**config.mk**
```make
export PLATFORM = asap7
export DESIGN_NAME = ex_mul_sequencer
export DESIGN_NICKNAME = d
export VERILOG_FILES = /design/src/rtl/ex_ctrl_pkg.sv /design/src/rtl/shift_add_mul_dp.sv /design/src/rtl/ex_mul_sequencer.sv
export SDC_FILE = /design/constraint.sdc
export NUM_CORES = 1
export LEC_CHECK = 0
export ABC_AREA = 1
export BUFFER_PORTS_ARGS = -buffer_cell BUFx3_ASAP7_75t_R
export CAP_MARGIN = 15
export CORE_ASPECT_RATIO = 0.8
export CORE_UTILIZATION = 61
export CORNER = WC
export DETAILED_ROUTE_END_ITERATION = 8
export GPL_ROUTABILITY_DRIVEN = 0
export PLACE_DENSITY = 0.83
export SETUP_SLACK_MARGIN = 50.0
export SLEW_MARGIN = 20
export SYNTH_ARGS = -nofsm -noshare
export SYNTH_HDL_FRONTEND = slang
export SYNTH_HIERARCHICAL = 1
export SYNTH_MINIMUM_KEEP_SIZE = 0
export SYNTH_SLANG_ARGS = --single-unit
```
**constraint.sdc**
```tcl
# times in ps, capacitances in fF
create_clock -name clk_i -period 700 [get_ports clk_i]
set_clock_uncertainty 10 [all_clocks]
set_input_delay 140 -clock clk_i [delete_from_list [all_inputs] [get_ports clk_i]]
set_output_delay 140 -clock clk_i [all_outputs]
set_load 10 [all_outputs]
```
**src/rtl/ex_ctrl_pkg.sv**
```systemverilog
// Shared EX-stage control definitions: ALU control codes and the multiply
// sequencer state encoding.
package ex_ctrl_pkg;

    localparam int ALU_CTRL_W = 4;

    typedef enum logic [ALU_CTRL_W-1:0] {
        ALU_AND = 4'd0,
        ALU_OR  = 4'd1,
        ALU_ADD = 4'd2,
        ALU_SUB = 4'd3,
        ALU_SLT = 4'd4,
        ALU_MUL = 4'd5,
        ALU_XOR = 4'd6,
        ALU_SLL = 4'd7,
        ALU_SRL = 4'd8,
        ALU_BEQ = 4'd9
    } alu_ctrl_e;

    typedef enum logic [1:0] {
        ST_IDLE = 2'd0,
        ST_BUSY = 2'd1,
        ST_DONE = 2'd2
    } mul_state_e;

    function automatic logic is_mul(input logic [ALU_CTRL_W-1:0] ctrl);
        return ctrl == ALU_MUL;
    endfunction

endpackage

```
**src/rtl/shift_add_mul_dp.sv**
```systemverilog
// Shift-add multiply datapath: one multiplier bit is consumed per step,
// producing the low XLEN bits of the product in acc.
module shift_add_mul_dp #(
    parameter int XLEN  = 32,
    parameter int CNT_W = 6
) (
    input  logic            clk_i,
    input  logic            rst_i,
    input  logic            load_i,
    input  logic            step_i,
    input  logic [XLEN-1:0] mcand_i,
    input  logic [XLEN-1:0] mplier_i,
    output logic [XLEN-1:0] acc_next_o,
    output logic            mplier_next_zero_o,
    output logic            last_step_o
);

    logic [XLEN-1:0]  acc_q, acc_d;
    logic [XLEN-1:0]  mcand_q, mcand_d;
    logic [XLEN-1:0]  mplier_q, mplier_d;
    logic [CNT_W-1:0] cnt_q, cnt_d;

    logic [XLEN-1:0]  acc_step;
    logic [XLEN-1:0]  mplier_step;

    // Values this step would produce; the controller uses them to leave BUSY
    // in the same cycle the final add happens.
    always_comb begin
        acc_step    = mplier_q[0] ? (acc_q + mcand_q) : acc_q;
        mplier_step = mplier_q >> 1;
    end

    assign acc_next_o         = acc_step;
    assign mplier_next_zero_o = (mplier_step == '0);
    assign last_step_o        = (cnt_q == CNT_W'(XLEN - 1));

    always_comb begin
        acc_d    = acc_q;
        mcand_d  = mcand_q;
        mplier_d = mplier_q;
        cnt_d    = cnt_q;
        if (load_i) begin
            acc_d    = '0;
            mcand_d  = mcand_i;
            mplier_d = mplier_i;
            cnt_d    = '0;
        end else if (step_i) begin
            acc_d    = acc_step;
            mcand_d  = mcand_q << 1;
            mplier_d = mplier_step;
            cnt_d    = cnt_q + CNT_W'(1);
        end
    end

    always_ff @(posedge clk_i) begin
        if (rst_i) begin
            acc_q    <= '0;
            mcand_q  <= '0;
            mplier_q <= '0;
            cnt_q    <= '0;
        end else begin
            acc_q    <= acc_d;
            mcand_q  <= mcand_d;
            mplier_q <= mplier_d;
            cnt_q    <= cnt_d;
        end
    end

endmodule

```
**src/rtl/ex_mul_sequencer.sv**
```systemverilog
// EX-stage iterative multiply sequencer: stalls the pipeline while the
// shift-add datapath runs, then presents the product for one advancing cycle.
module ex_mul_sequencer
    import ex_ctrl_pkg::*;
#(
    parameter int XLEN  = 32,
    parameter int CNT_W = 6
) (
    input  logic                  clk_i,
    input  logic                  rst_i,
    input  logic                  valid_i,
    input  logic [ALU_CTRL_W-1:0] ALUCtrl_i,
    input  logic [XLEN-1:0]       rs1_data_i,
    input  logic [XLEN-1:0]       rs2_data_i,
    input  logic                  mem_stall_i,
    input  logic                  flush_i,
    output logic                  stall_o,
    output logic                  busy_o,
    output logic                  done_o,
    output logic [XLEN-1:0]       result_o
);

    mul_state_e      state_q, state_d;
    logic [XLEN-1:0] result_q, result_d;

    logic            start;
    logic            dp_step;
    logic [XLEN-1:0] acc_next;
    logic            mplier_next_zero;
    logic            last_step;

    assign start   = valid_i & is_mul(ALUCtrl_i) & ~flush_i & (state_q == ST_IDLE);
    assign dp_step = (state_q == ST_BUSY) & ~flush_i;

    shift_add_mul_dp #(
        .XLEN  (XLEN),
        .CNT_W (CNT_W)
    ) u_dp (
        .clk_i              (clk_i),
        .rst_i              (rst_i),
        .load_i             (start),
        .step_i             (dp_step),
        .mcand_i            (rs1_data_i),
        .mplier_i           (rs2_data_i),
        .acc_next_o         (acc_next),
        .mplier_next_zero_o (mplier_next_zero),
        .last_step_o        (last_step)
    );

    always_comb begin
        state_d  = state_q;
        result_d = result_q;
        if (flush_i) begin
            state_d = ST_IDLE;
        end else begin
            unique case (state_q)
                ST_IDLE: begin
                    if (start) state_d = ST_BUSY;
                end
                ST_BUSY: begin
                    if (last_step || mplier_next_zero) begin
                        state_d  = ST_DONE;
                        result_d = acc_next;
                    end
                end
                ST_DONE: begin
                    // Held while the cache freezes the pipe so the MUL is not lost.
                    if (!mem_stall_i) state_d = ST_IDLE;
                end
                default: state_d = ST_IDLE;
            endcase
        end
    end

    always_ff @(posedge clk_i) begin
        if (rst_i) begin
            state_q  <= ST_IDLE;
            result_q <= '0;
        end else begin
            state_q  <= state_d;
            result_q <= result_d;
        end
    end

    assign stall_o  = start | ((state_q == ST_BUSY) & ~flush_i);
    assign busy_o   = (state_q == ST_BUSY);
    assign done_o   = (state_q == ST_DONE) & ~flush_i;
    assign result_o = result_q;

endmodule

```
# After elaboration in Yosys (flattened, before gate mapping)
# Cells that the tools add are included.
# totals
regBits	136
out_inout_bits	35
input_bits	73
# classes
add_sub_neg	2
n_bitwise	7
muxes	9
reduce_logical	8
n_eq_ne	7
# ops
cell	n
$mux W32	5
$add A32 B32 Y32	1
$logic_not A32 Y1	1
$add A6 B1 Y6 const B	1
$eq A6 B5 Y1 const B	1
$mux W2	3
$pmux W2 S3	1
$reduce_and A3 Y1	2
$and A1 B1 Y1	5
$eq A4 B3 Y1 const B	1
$ne A2 B2 Y1 const B	2
$reduce_or A2 Y1	2
$eq A2 B1 Y1 const B	1
$eq A2 B2 Y1 const B	1
$logic_not A2 Y1	1
$ne A2 B1 Y1 const B	1
$reduce_bool A2 Y1	1
$logic_or A1 B1 Y1	1
$not A1 Y1	1
$or A1 B1 Y1	1

# Longest topological paths before layout
# Gate-level depths: netlist of run 1.
# depth
word_depth	6
ltp_mapped	15
mapped_depth_nobuf	15

# Modules after synthesis
# The synthesis of run 1 kept the hierarchy.
# modules_own_cells
module	n_inst	seq_area_each_um2	area_per_inst_um2	cells_per_inst
shift_add_mul_dp	1	29.743	128.873	1137
ex_mul_sequencer	1	9.914	32.703	204

# Least setup slack after synthesis of run 1
# Ideal clock, no wire load.
# synth_timing
path_kind	flip-flop to flip-flop
from	reg state_q[1]
to	reg u_dp.mplier_q[13]
path_stages_with_launch	11
t_arrival_ps	531.0
slack_ps	129.2
setup_ps	29.9
synth_period_minus_slack_ps	570.8
required_ps	660.1
path_cell_list	DFFHQNx1 -> INVx4 -> NOR3x2 -> BUFx12f -> BUFx2 -> INVx1 -> NOR2x1 -> BUFx2 -> BUFx2 -> NAND2x1 -> AOI21x1
# synth_via
elab_chain_len	3
# synth_rtl
item	line	source
start: declaration	ex_mul_sequencer.sv:23	mul_state_e state_q, state_d;
start signal: assignment	ex_mul_sequencer.sv:80	state_q <= state_d;
$eq A2 B1 Y1	ex_mul_sequencer.sv:33	assign dp_step = (state_q == ST_BUSY) & ~flush_i;
$and A1 B1 Y1	ex_mul_sequencer.sv:33	
via dp_step	ex_mul_sequencer.sv:27	logic dp_step;
$reduce_bool A2 Y1 (no line)	-	
end signal: assignment	shift_add_mul_dp.sv:64	mplier_q <= mplier_d;
end: declaration	shift_add_mul_dp.sv:20	logic [XLEN-1:0] mplier_q, mplier_d;
# The timed path passes the listed nets, and every way through them passes these cells.
# A chain may end at the register's enable or synchronous reset.

# Worst setup path in the final report of run 1
# layout_timing
from	reg u_dp.acc_q[27]
to	reg result_q[29], in the netlist result_o[29]
# layout_via
elab_chain_len	2
# layout_rtl
item	line	source
start: declaration	shift_add_mul_dp.sv:18	logic [XLEN-1:0] acc_q, acc_d;
start signal: assignment	shift_add_mul_dp.sv:57	acc_q <= '0;
start signal: assignment	shift_add_mul_dp.sv:62	acc_q <= acc_d;
$add A32 B32 Y32	shift_add_mul_dp.sv:29	acc_step = mplier_q[0] ? (acc_q + mcand_q) : acc_q;
$mux W32	shift_add_mul_dp.sv:29	
via acc_next[29]	ex_mul_sequencer.sv:28	logic [XLEN-1:0] acc_next;
end signal: assignment	ex_mul_sequencer.sv:81	result_q <= result_d;
end: declaration	ex_mul_sequencer.sv:24	logic [XLEN-1:0] result_q, result_d;
# The timed path passes the listed nets, and every way through them passes these cells.

==> results.yml, run 1 <==
floorplan:
  core_area_um2: 259.6
  die_area_um2: 334.4
  boundaryPins: 108
  die-width_um: 20.20
  rows: 53
  initial_core_util: 0.6223
  die_height_um: 16.56
timing:
  hold_viol_final: 0
  clock.fmax_mhz: 1698
  fin_crit_ps: 589.0
  finalSetupViolCount: 0
  finalWorstSetupSlack_ps: 111.0
  rsz0062_at_grt: "no"
  drv_slew: 0
  maxSlewHeadroom: 0.2650
  tns_ps: 0
  tightestPinTransition_ps: 235.2
  fin_crit_sh: 0.8414
setup_path:
  cpMaxStageDelayCell: "DFFHQNx1"
  end_kind: "flip-flop"
  cp-start-kind: "flip-flop"
  critical_path_required_ps: 786
  cp_max_fo: 6
  path_class: "reg -> reg"
  cpPeakStageDelay_ps: 125
  crit_chain: "XNOR2x2, NOR2x2, NAND2x1, INVx1, NAND2x1, NOR2x1, OAI21x1, INVx1, OAI21x1, NAND2x1, AOI21x1, INVx1, NAND3x2, AOI21x1"
  crit_arrival_ps: 675
pwr:
  powerDensity_mw_per_mm2: 2449
  leakagePower_nw: 2395
  power_switching_uw: 105.7
  combPwrFrac: 0.078
  seqPwrFrac: 0.426
  p_int_uw: 322.6
  ir_drop_v: 0.001777
  clockPowerShare: 0.495
  sw_frac_of_total: 0.2454
synthesis:
  synth.most_common_cell: "INVx1"
  synth_area_per_cell_um2: 0.1205
  yosys_warnings: 33
  synth_top_cell_by_area: "DFFHQNx1"
  yosys-top-cells-count: "INVx1, NAND2x1, AOI21x1"
  synth-async-reset-ratio: 0
  synth-compound-area-share: 0.2817
  synth_fa_ha_area_frac: 0.01101
  ys_seq_area_frac: 0.2454
  synth_comb_area_leader: "simple AND/OR/NAND/NOR gates"
  syn_area_um2: 161.6
  ys.flop_type: "DFFHQNx1"
  synthCells: 1341
  syn_nets: 1415
  synthXorXnorAreaFrac: 0.06217
  yosys.area.top_type_share: 0.2454
  synth_cell_type_count: 41
  synth-seq-cells: 136
  synth_simple_gate_area_frac: 0.2929
  synth_area_leaders: "DFFHQNx1, AOI21x1, NAND2x1"
cts:
  cts.sinks: 136
  path_clk_slew_ps: 25
  cts_resized: 0
  cts_buffer_depth: 2
  holdBufCountCts: 0
  cts_tree: "built"
  cts_setup_buffers: 0
  clk_latency_ps: 126
  cts_made_buffers: 17
  cts.htree.levels: 4
  cts_root_buf: "BUFx4"
route:
  wl_per_cell_um: 2.019
  routed_wl_mm: 3.083
  drc: 0
  m2Wirelength_mm: 1.356
  first_pass_iters: 3
  wl_m4_um: 351
  dr.first_iter.drc_count: 194
  via_per_inst: 7.147
  dr_wl_m3_mm: 1.335
  ant_nets: 0
  vias: 10910
cells_and_area:
  fin_nets: 1482
  design_area_um2: 175.8
  syn_to_final_growth_pct: 8.816
  diodes: 0
  drive_above_1_share: 0.2843
  postLayoutCoreUtil: 0.6772
global_routing:
  grt-ovfl-total: 0
  grt_use_total: 0.1134
  grt_max_degree: 73
  grt_pass1_wl_mm: 4.958
  grt_pass1_vias: 10110
placed_design:
  io_buffers: 107
  post_dp_cell_area_um2: 168.0
  dpl_worst_slack_ps: 101.3
  dp_hpwl_mm: 2.453
flow_run:
  cap_violations: 0
outcome:
  outcome: "complete, no violations"
worst_hold_path:
  hold_class: "in -> reg"
==> power groups by stage <==
stage          Combinational [mW]  Sequential [mW]  Clock (mW)
2_1_floorplan              0.0253            0.190           0
3_3_place_gp               0.0335            0.190           0
3_5_place_dp               0.0336            0.190           0
4_1_cts                    0.0336            0.184       0.215
5_1_grt                    0.0350            0.183       0.221
6_report                   0.0338            0.184       0.213
==> cell families (layout without fill, tap and decap cells) <==
logic type,after synthesis,after routing
buffers and inverters,289,369
AO/OA/AOI/OAI,403,403
adder cells (fa/ha/maj),13,13
AND/OR/NAND/NOR,438,438
flip-flops,136,136
XOR/XNOR,62,62
==> registers in the layout, summed over array words and instances, names as in the netlist <==
register,flops
u_dp/cnt_q,6
result_o,32
u_dp/mplier_q,32
u_dp/mcand_q,32
state_q,2
u_dp/acc_q,32
==> cells in the final DEF, fill, tap and decap left out, types with 7 or more instances in the layout <==
master	instances
MAJx2	12
OAI21x1	106
OA21x2	36
NAND3x2	30
BUFx3	112
BUFx10	18
AOI21x1	143
NOR2x2	12
OR3x1	9
INVx1	190
AO21x1	62
AND3x1	18
NOR2x1	123
INVx2	11
NAND2x1	150
NAND2x2	11
XNOR2x2	22
AO22x1	42
BUFx2	7
AND2x2	57
NAND3x1	15
DFFHQNx1	136
XOR2x2	33
==> worst max-delay path: cells and delay by family (launching register included) <==
family,cells,cell delay (ps)
and+or+nand+nor,6,157
DFF,1,125
AOI/OAI and AO/OA,4,90
xor gates and xnor gates,1,89
buffers and inverters,3,85
==> layout make-up <==
class / count / area [µm²]
Clock buffer: 23 / 5.118
Clock inverter: 9 / 1.866
Fill cell: 1344 / 83.82
Inverter: 207 / 9.419
Multi-Input combinational cell: 916 / 104.7
Sequential cell: 136 / 39.66
Tap cell: 106 / 3.091
Timing Repair Buffer: 130 / 12.00
==> routing by layer <==
layer,GRT usage,up-vias,part of all wire
M7,0,-,0
M1,-,4400,-
M5,0.01811,2,0.012
M4,0.03594,48,0.11
M3,0.1985,600,0.43
M2,0.3045,5864,0.44
M6,0,0,0.00032
==> final timing paths <==
check | from | end | slack [ps] | cells past startpoint
hold reg to reg | u_dp/cnt_q[4]$_SDFFE_PP0P_ | u_dp/cnt_q[4]$_SDFFE_PP0P_ | 78 | 1
hold / removal | rs1_data_i[31] | u_dp/mcand_q[31]$_SDFFE_PP0P_ | 37 | 3
setup reg to reg | u_dp/acc_q[27]$_SDFFE_PP0P_ | result_o[29]$_SDFFE_PP0P_ | 111 | 14
setup / recovery | u_dp/acc_q[27]$_SDFFE_PP0P_ | result_o[29]$_SDFFE_PP0P_ | 111 | 14
==> through the flow <==
| step | total power [mW] | hold slack (ps) | std cells |
|---|---|---|---|
| floorplan | 0.2150 | 72.91 | 1341 |
| global placement | 0.2233 | 76.12 | 1491 |
| detailed placement | 0.2234 | 76.45 | 1491 |
| CTS | 0.4320 | 31.98 | 1523 |
| global route | 0.4395 | 31.62 | 1527 |
| finish | 0.4306 | 37.26 | 1527 |
Note: power is estimated with default switching activity, not from simulation.
==> run 2: changes to the inputs <==
clock period = 600 ps   (was 700 ps; I/O delays follow)
==> run 2 against run 1 <==
Effect of this change: register-to-register slack worse by 56 ps; largest cell class unchanged; clock power is 10% higher; final cell count is 5.1% higher.
==> results.yml, run 2 (same netlist as run 1, synthesis figures left out) <==
timing:
  tns_ps: 0
  finalWorstSetupSlack_ps: 55.10
  tightestPinTransition_ps: 238.0
  fin_crit_sh: 0.9082
  finalSetupViolCount: 0
  clock.fmax_mhz: 1835
  hold_viol_final: 0
  maxSlewHeadroom: 0.2563
  drv_slew: 0
  fin_crit_ps: 544.9
  rsz0062_at_grt: "yes"
cells_and_area:
  fillers: 1324
  fin_nets: 1560
  layout_commonest_cell: "INVx1"
  syn_to_final_growth_pct: 12.80
  diodes: 0
  layoutNonFillerInstCount: 1605
  drive_above_1_share: 0.3369
  postLayoutCoreUtil: 0.7020
  final_cell_mix: "INVx1, NAND2x1, AOI21x1, DFFHQNx1, BUFx3"
  register_area_um2: 39.66
  multiInputGateArea_um2: 105.1
placed_design:
  io_buffers: 107
  dpl_worst_slack_ps: 40.28
  placedCellCount: 1533
  dp_hpwl_mm: 2.652
route:
  first_pass_iters: 4
  dr_wl_m3_mm: 1.477
  vias: 11530
  wl_per_cell_um: 2.138
  via_per_inst: 7.186
  drc: 0
  routed_wl_mm: 3.432
  ant_nets: 0
  dr.first_iter.drc_count: 248
  wl_m4_um: 511
  m2Wirelength_mm: 1.403
cts:
  path_clk_slew_ps: 24
  cts.sinks: 136
  cts_made_buffers: 17
  clk_latency_ps: 128
  cts_buffer_depth: 2
  holdBufCountCts: 0
  cts_root_buf: "BUFx4"
  cts.htree.levels: 4
  cts_tree: "built"
setup_path:
  r2r-end: "result_o[30]$_SDFFE_PP0P_"
  crit_buf_inv: 2
  r2r-start: "u_dp/acc_q[9]$_SDFFE_PP0P_"
  end_kind: "flip-flop"
  rrSetupSlack_ps: 55
  worstRegToRegCells: 13
  cpMostUsedCell: "NAND2x1"
  path_class: "reg -> reg"
  cpLargestDelayFamily: "simple AND/OR/NAND/NOR gates"
  cp-start-kind: "flip-flop"
  critical_path_required_ps: 703
  crit_arrival_ps: 647
  cpPeakStageDelay_ps: 104
  crit_chain: "XOR2x2, NAND2x1, NOR2x1, NAND2x1, INVx1, NAND2x1, AOI21x1, OAI21x1, NAND2x1, AOI21x1, INVx2, NAND3x2, AOI21x1"
  cpMaxStageDelayCell: "DFFHQNx1"
  cp_max_fo: 4
pwr:
  powerDensity_mw_per_mm2: 2684
  leakagePower_nw: 2520
  ir_drop_v: 0.001731
global_routing:
  grt_use_total: 0.1233
  grt_pass1_vias: 10380
  grt_pass1_wl_mm: 5.325
  grt-ovfl-total: 0
  grt_max_degree: 64
flow_run:
  cap_violations: 0
floorplan:
  initial_core_util: 0.6223
  rows: 53
  die_height_um: 16.56
  die_area_um2: 334.4
  die-width_um: 20.20
  boundaryPins: 108
  core_area_um2: 259.6
worst_hold_path:
  holdPathEnd: "u_dp/mcand_q[31]$_SDFFE_PP0P_"
  min_path_cells: 3
  hold_class: "in -> reg"
  hp-start: "rs1_data_i[31]"
outcome:
  outcome: "complete, no violations"
==> run 2: cell types whose count changed in the layout (fill, tap and decap cells not counted), sizes merged <==
cell	before	now
BUF	153	227
CKINVDC	4	7
INV	212	213
==> run 2: routing by layer <==
metal,global-route usage,up-vias,part of all wire
M7,0,-,0
M3,0.2119,727,0.43
M6,0,0,0
M1,-,4560,-
M2,0.3228,6203,0.41
M4,0.05594,41,0.15
M5,0.01666,2,0.012
==> run 2: worst max-delay path by stage <==
stage / cells past startpoint / slack, ps / endpoint / start
after floorplan: 10 / 48 / u_dp/mplier_q[27]$_SDFFE_PP0P_ / state_q[1]$_SDFFE_PP0P_
after global placement: 14 / 53 / result_o[26]$_SDFFE_PP0P_ / u_dp/acc_q[0]$_SDFFE_PP0P_
after detailed placement: 13 / 40 / result_o[20]$_SDFFE_PP0P_ / u_dp/acc_q[0]$_SDFFE_PP0P_
after CTS: 13 / 48 / result_o[18]$_SDFFE_PP0P_ / u_dp/acc_q[1]$_SDFFE_PP0P_
after global routing: 15 / 31 / result_o[26]$_SDFFE_PP0P_ / u_dp/mcand_q[0]$_SDFFE_PP0P_
final: 13 / 55 / result_o[30]$_SDFFE_PP0P_ / u_dp/acc_q[9]$_SDFFE_PP0P_
==> run 2: area by class of cell <==
cell class	count	area share
Multi-Input combinational cell	916	0.5768
Inverter	207	0.05288
Clock inverter	13	0.01608
Tap cell	106	0.01696
Sequential cell	136	0.2176
Clock buffer	19	0.02328
Timing Repair Buffer	208	0.09639
==> run 2: where the power goes <==
part	internal (mW)	leakage, nW	switching [mW]
logic	0.0143	2070	0.0247
clock network	0.131	114	0.104
registers	0.213	341	0.000727
==> run 2: stage by stage <==
step | hold WS [ps] | power, mW | instance area (µm²)
floorplan | 72.91 | 0.2505 | 161.6
global placement | 76.06 | 0.2616 | 171.3
detailed placement | 75.89 | 0.2618 | 171.3
CTS | 12.11 | 0.4902 | 178.7
global route | 9.186 | 0.4994 | 182.3
finish | 15.14 | 0.4893 | 182.3
==> run 2: timing repair <==
item                                    CTS  global route
endpoints found under the setup margin   10            23
pin swaps                                 1            26
cloned                                    0             0
setup buffers                             3            37
gates resized for setup                   1            28
==> run 2: worst min-delay path, stage by stage <==
cell and delay, ps:
BUFx3 22, AOI22x1 14, AOI21x1 13
==> run 3: changes to the inputs <==
CORE_UTILIZATION = 64   (was 61)
PLACE_DENSITY = 0.92   (was 0.83)
clock period = 700 ps   (was 600 ps; I/O delays follow)
==> run 3 against run 2 <==
Effect of this change: wire length is 6.9% lower; utilization hardly changed; global-route usage hardly changed; total power is 17% lower; hold slack better by 19 ps; fmax is 6.8% lower; critical path depth is 6 lower.
==> results.yml, run 3 (same netlist as run 1, synthesis figures left out) <==
timing:
  maxSlewHeadroom: 0.2862
  rsz0062_at_grt: "no"
  fin_crit_sh: 0.8352
  clock.fmax_mhz: 1711
  drv_slew: 0
  fin_crit_ps: 584.6
  tightestPinTransition_ps: 228.4
  tns_ps: 0
  hold_viol_final: 0
  finalSetupViolCount: 0
cells_and_area:
  diodes: 0
  final_cell_mix: "INVx1, NAND2x1, AOI21x1, DFFHQNx1, NOR2x1"
  fin_nets: 1483
  syn_to_final_growth_pct: 7.968
  fillers: 1233
  register_area_um2: 39.66
  postLayoutCoreUtil: 0.7015
  design_area_um2: 174.5
  layout_commonest_cell: "INVx1"
  drive_above_1_share: 0.2848
  multiInputGateArea_um2: 104.7
cts:
  clk_latency_ps: 125
  holdBufCountCts: 0
  cts_resized: 0
  cts_root_buf: "BUFx4"
  cts_tree: "built"
  cts_made_buffers: 17
  cts_buffer_depth: 2
  cts.sinks: 136
  path_clk_slew_ps: 25
  cts_setup_buffers: 0
  cts.htree.levels: 4
placed_design:
  dp_hpwl_mm: 2.502
  io_buffers: 107
  post_dp_cell_area_um2: 168.0
floorplan:
  rows: 52
  core_area_um2: 248.7
  die_area_um2: 320.4
  die-width_um: 19.76
  boundaryPins: 108
  initial_core_util: 0.6497
  die_height_um: 16.21
route:
  vias: 11200
  drc: 0
  top_layer: "M5"
  dr.first_iter.drc_count: 167
  dr_wl_m3_mm: 1.407
  wl_per_cell_um: 2.093
  routed_wl_mm: 3.194
  m2Wirelength_mm: 1.328
  wl_m4_um: 418
  via_per_inst: 7.336
  ant_nets: 0
  first_pass_iters: 4
global_routing:
  grt_use_total: 0.1232
  grt_max_degree: 50
  grt-ovfl-total: 0
  grt_pass1_wl_mm: 5.089
  grt_pass1_vias: 10260
pwr:
  ir_drop_v: 0.001368
  powerDensity_mw_per_mm2: 2316
  leakagePower_nw: 2379
setup_path:
  crit_arrival_ps: 676
  path_class: "reg -> reg"
  setup.worst_path.start: "state_q[0]$_SDFFE_PP0P_"
  critical_path_required_ps: 791
  cp_max_fo: 49
  cp-start-kind: "flip-flop"
  end_kind: "flip-flop"
  r2r-start: "state_q[0]$_SDFFE_PP0P_"
worst_hold_path:
  hold_class: "in -> reg"
  hp-start: "rs1_data_i[31]"
outcome:
  outcome: "complete, no violations"
flow_run:
  cap_violations: 0
-- run 3: layout make-up --
class | instances | share of cell area
flip-flops and latches | 136 | 0.2273
well taps | 104 | 0.01738
clock buffers | 22 | 0.02449
inverters | 207 | 0.05399
repair buffers | 131 | 0.06979
clock inverters | 10 | 0.007020
multi-input cells | 916 | 0.6000
-- run 3: worst paths after layout --
check | to | slack, ps | depth (start not counted)
worst max-delay path | u_dp/mplier_q[8]$_SDFFE_PP0P_ | 115 | 7
worst min-delay path | u_dp/mcand_q[31]$_SDFFE_PP0P_ | 34 | 3
worst max register to register | u_dp/mplier_q[8]$_SDFFE_PP0P_ | 115 | 7
worst min register to register | u_dp/cnt_q[5]$_SDFFE_PP0P_ | 79 | 1
-- run 3: worst max-delay path, cell delays in order (launching register included) --
cell      delay (ps)
DFFHQNx1         128
INVx3             33
OR3x1             54
NOR3x1            76
BUFx3            126
AO22x1            63
AO21x1            24
AND2x2            28
-- run 3: through the flow --
step / setup slack (ps) / std cells / total power [mW] / hold WS, ps
after floorplan: 129.2 / 1341 / 0.2150 / 72.91
after global placement: 122.1 / 1490 / 0.2237 / 75.68
after detailed placement: 115.5 / 1490 / 0.2239 / 77.19
after CTS: 111.7 / 1522 / 0.4048 / 30.98
after global routing: 90.35 / 1526 / 0.4122 / 27.43
final: 115.4 / 1526 / 0.4040 / 33.87
-- run 3: report_power, final --
group / switching (mW) / internal (mW) / leakage, nW
clock: 0.0801 / 0.106 / 105
sequential: 0.000914 / 0.182 / 341
combinational: 0.0206 / 0.0118 / 1930
-- run 3: routing by layer --
metal,up-vias,GRT usage
M1,4407,-
M2,6056,0.3277
M3,695,0.2197
M4,37,0.03840
M5,0,0.01807
M6,0,0
M7,-,0
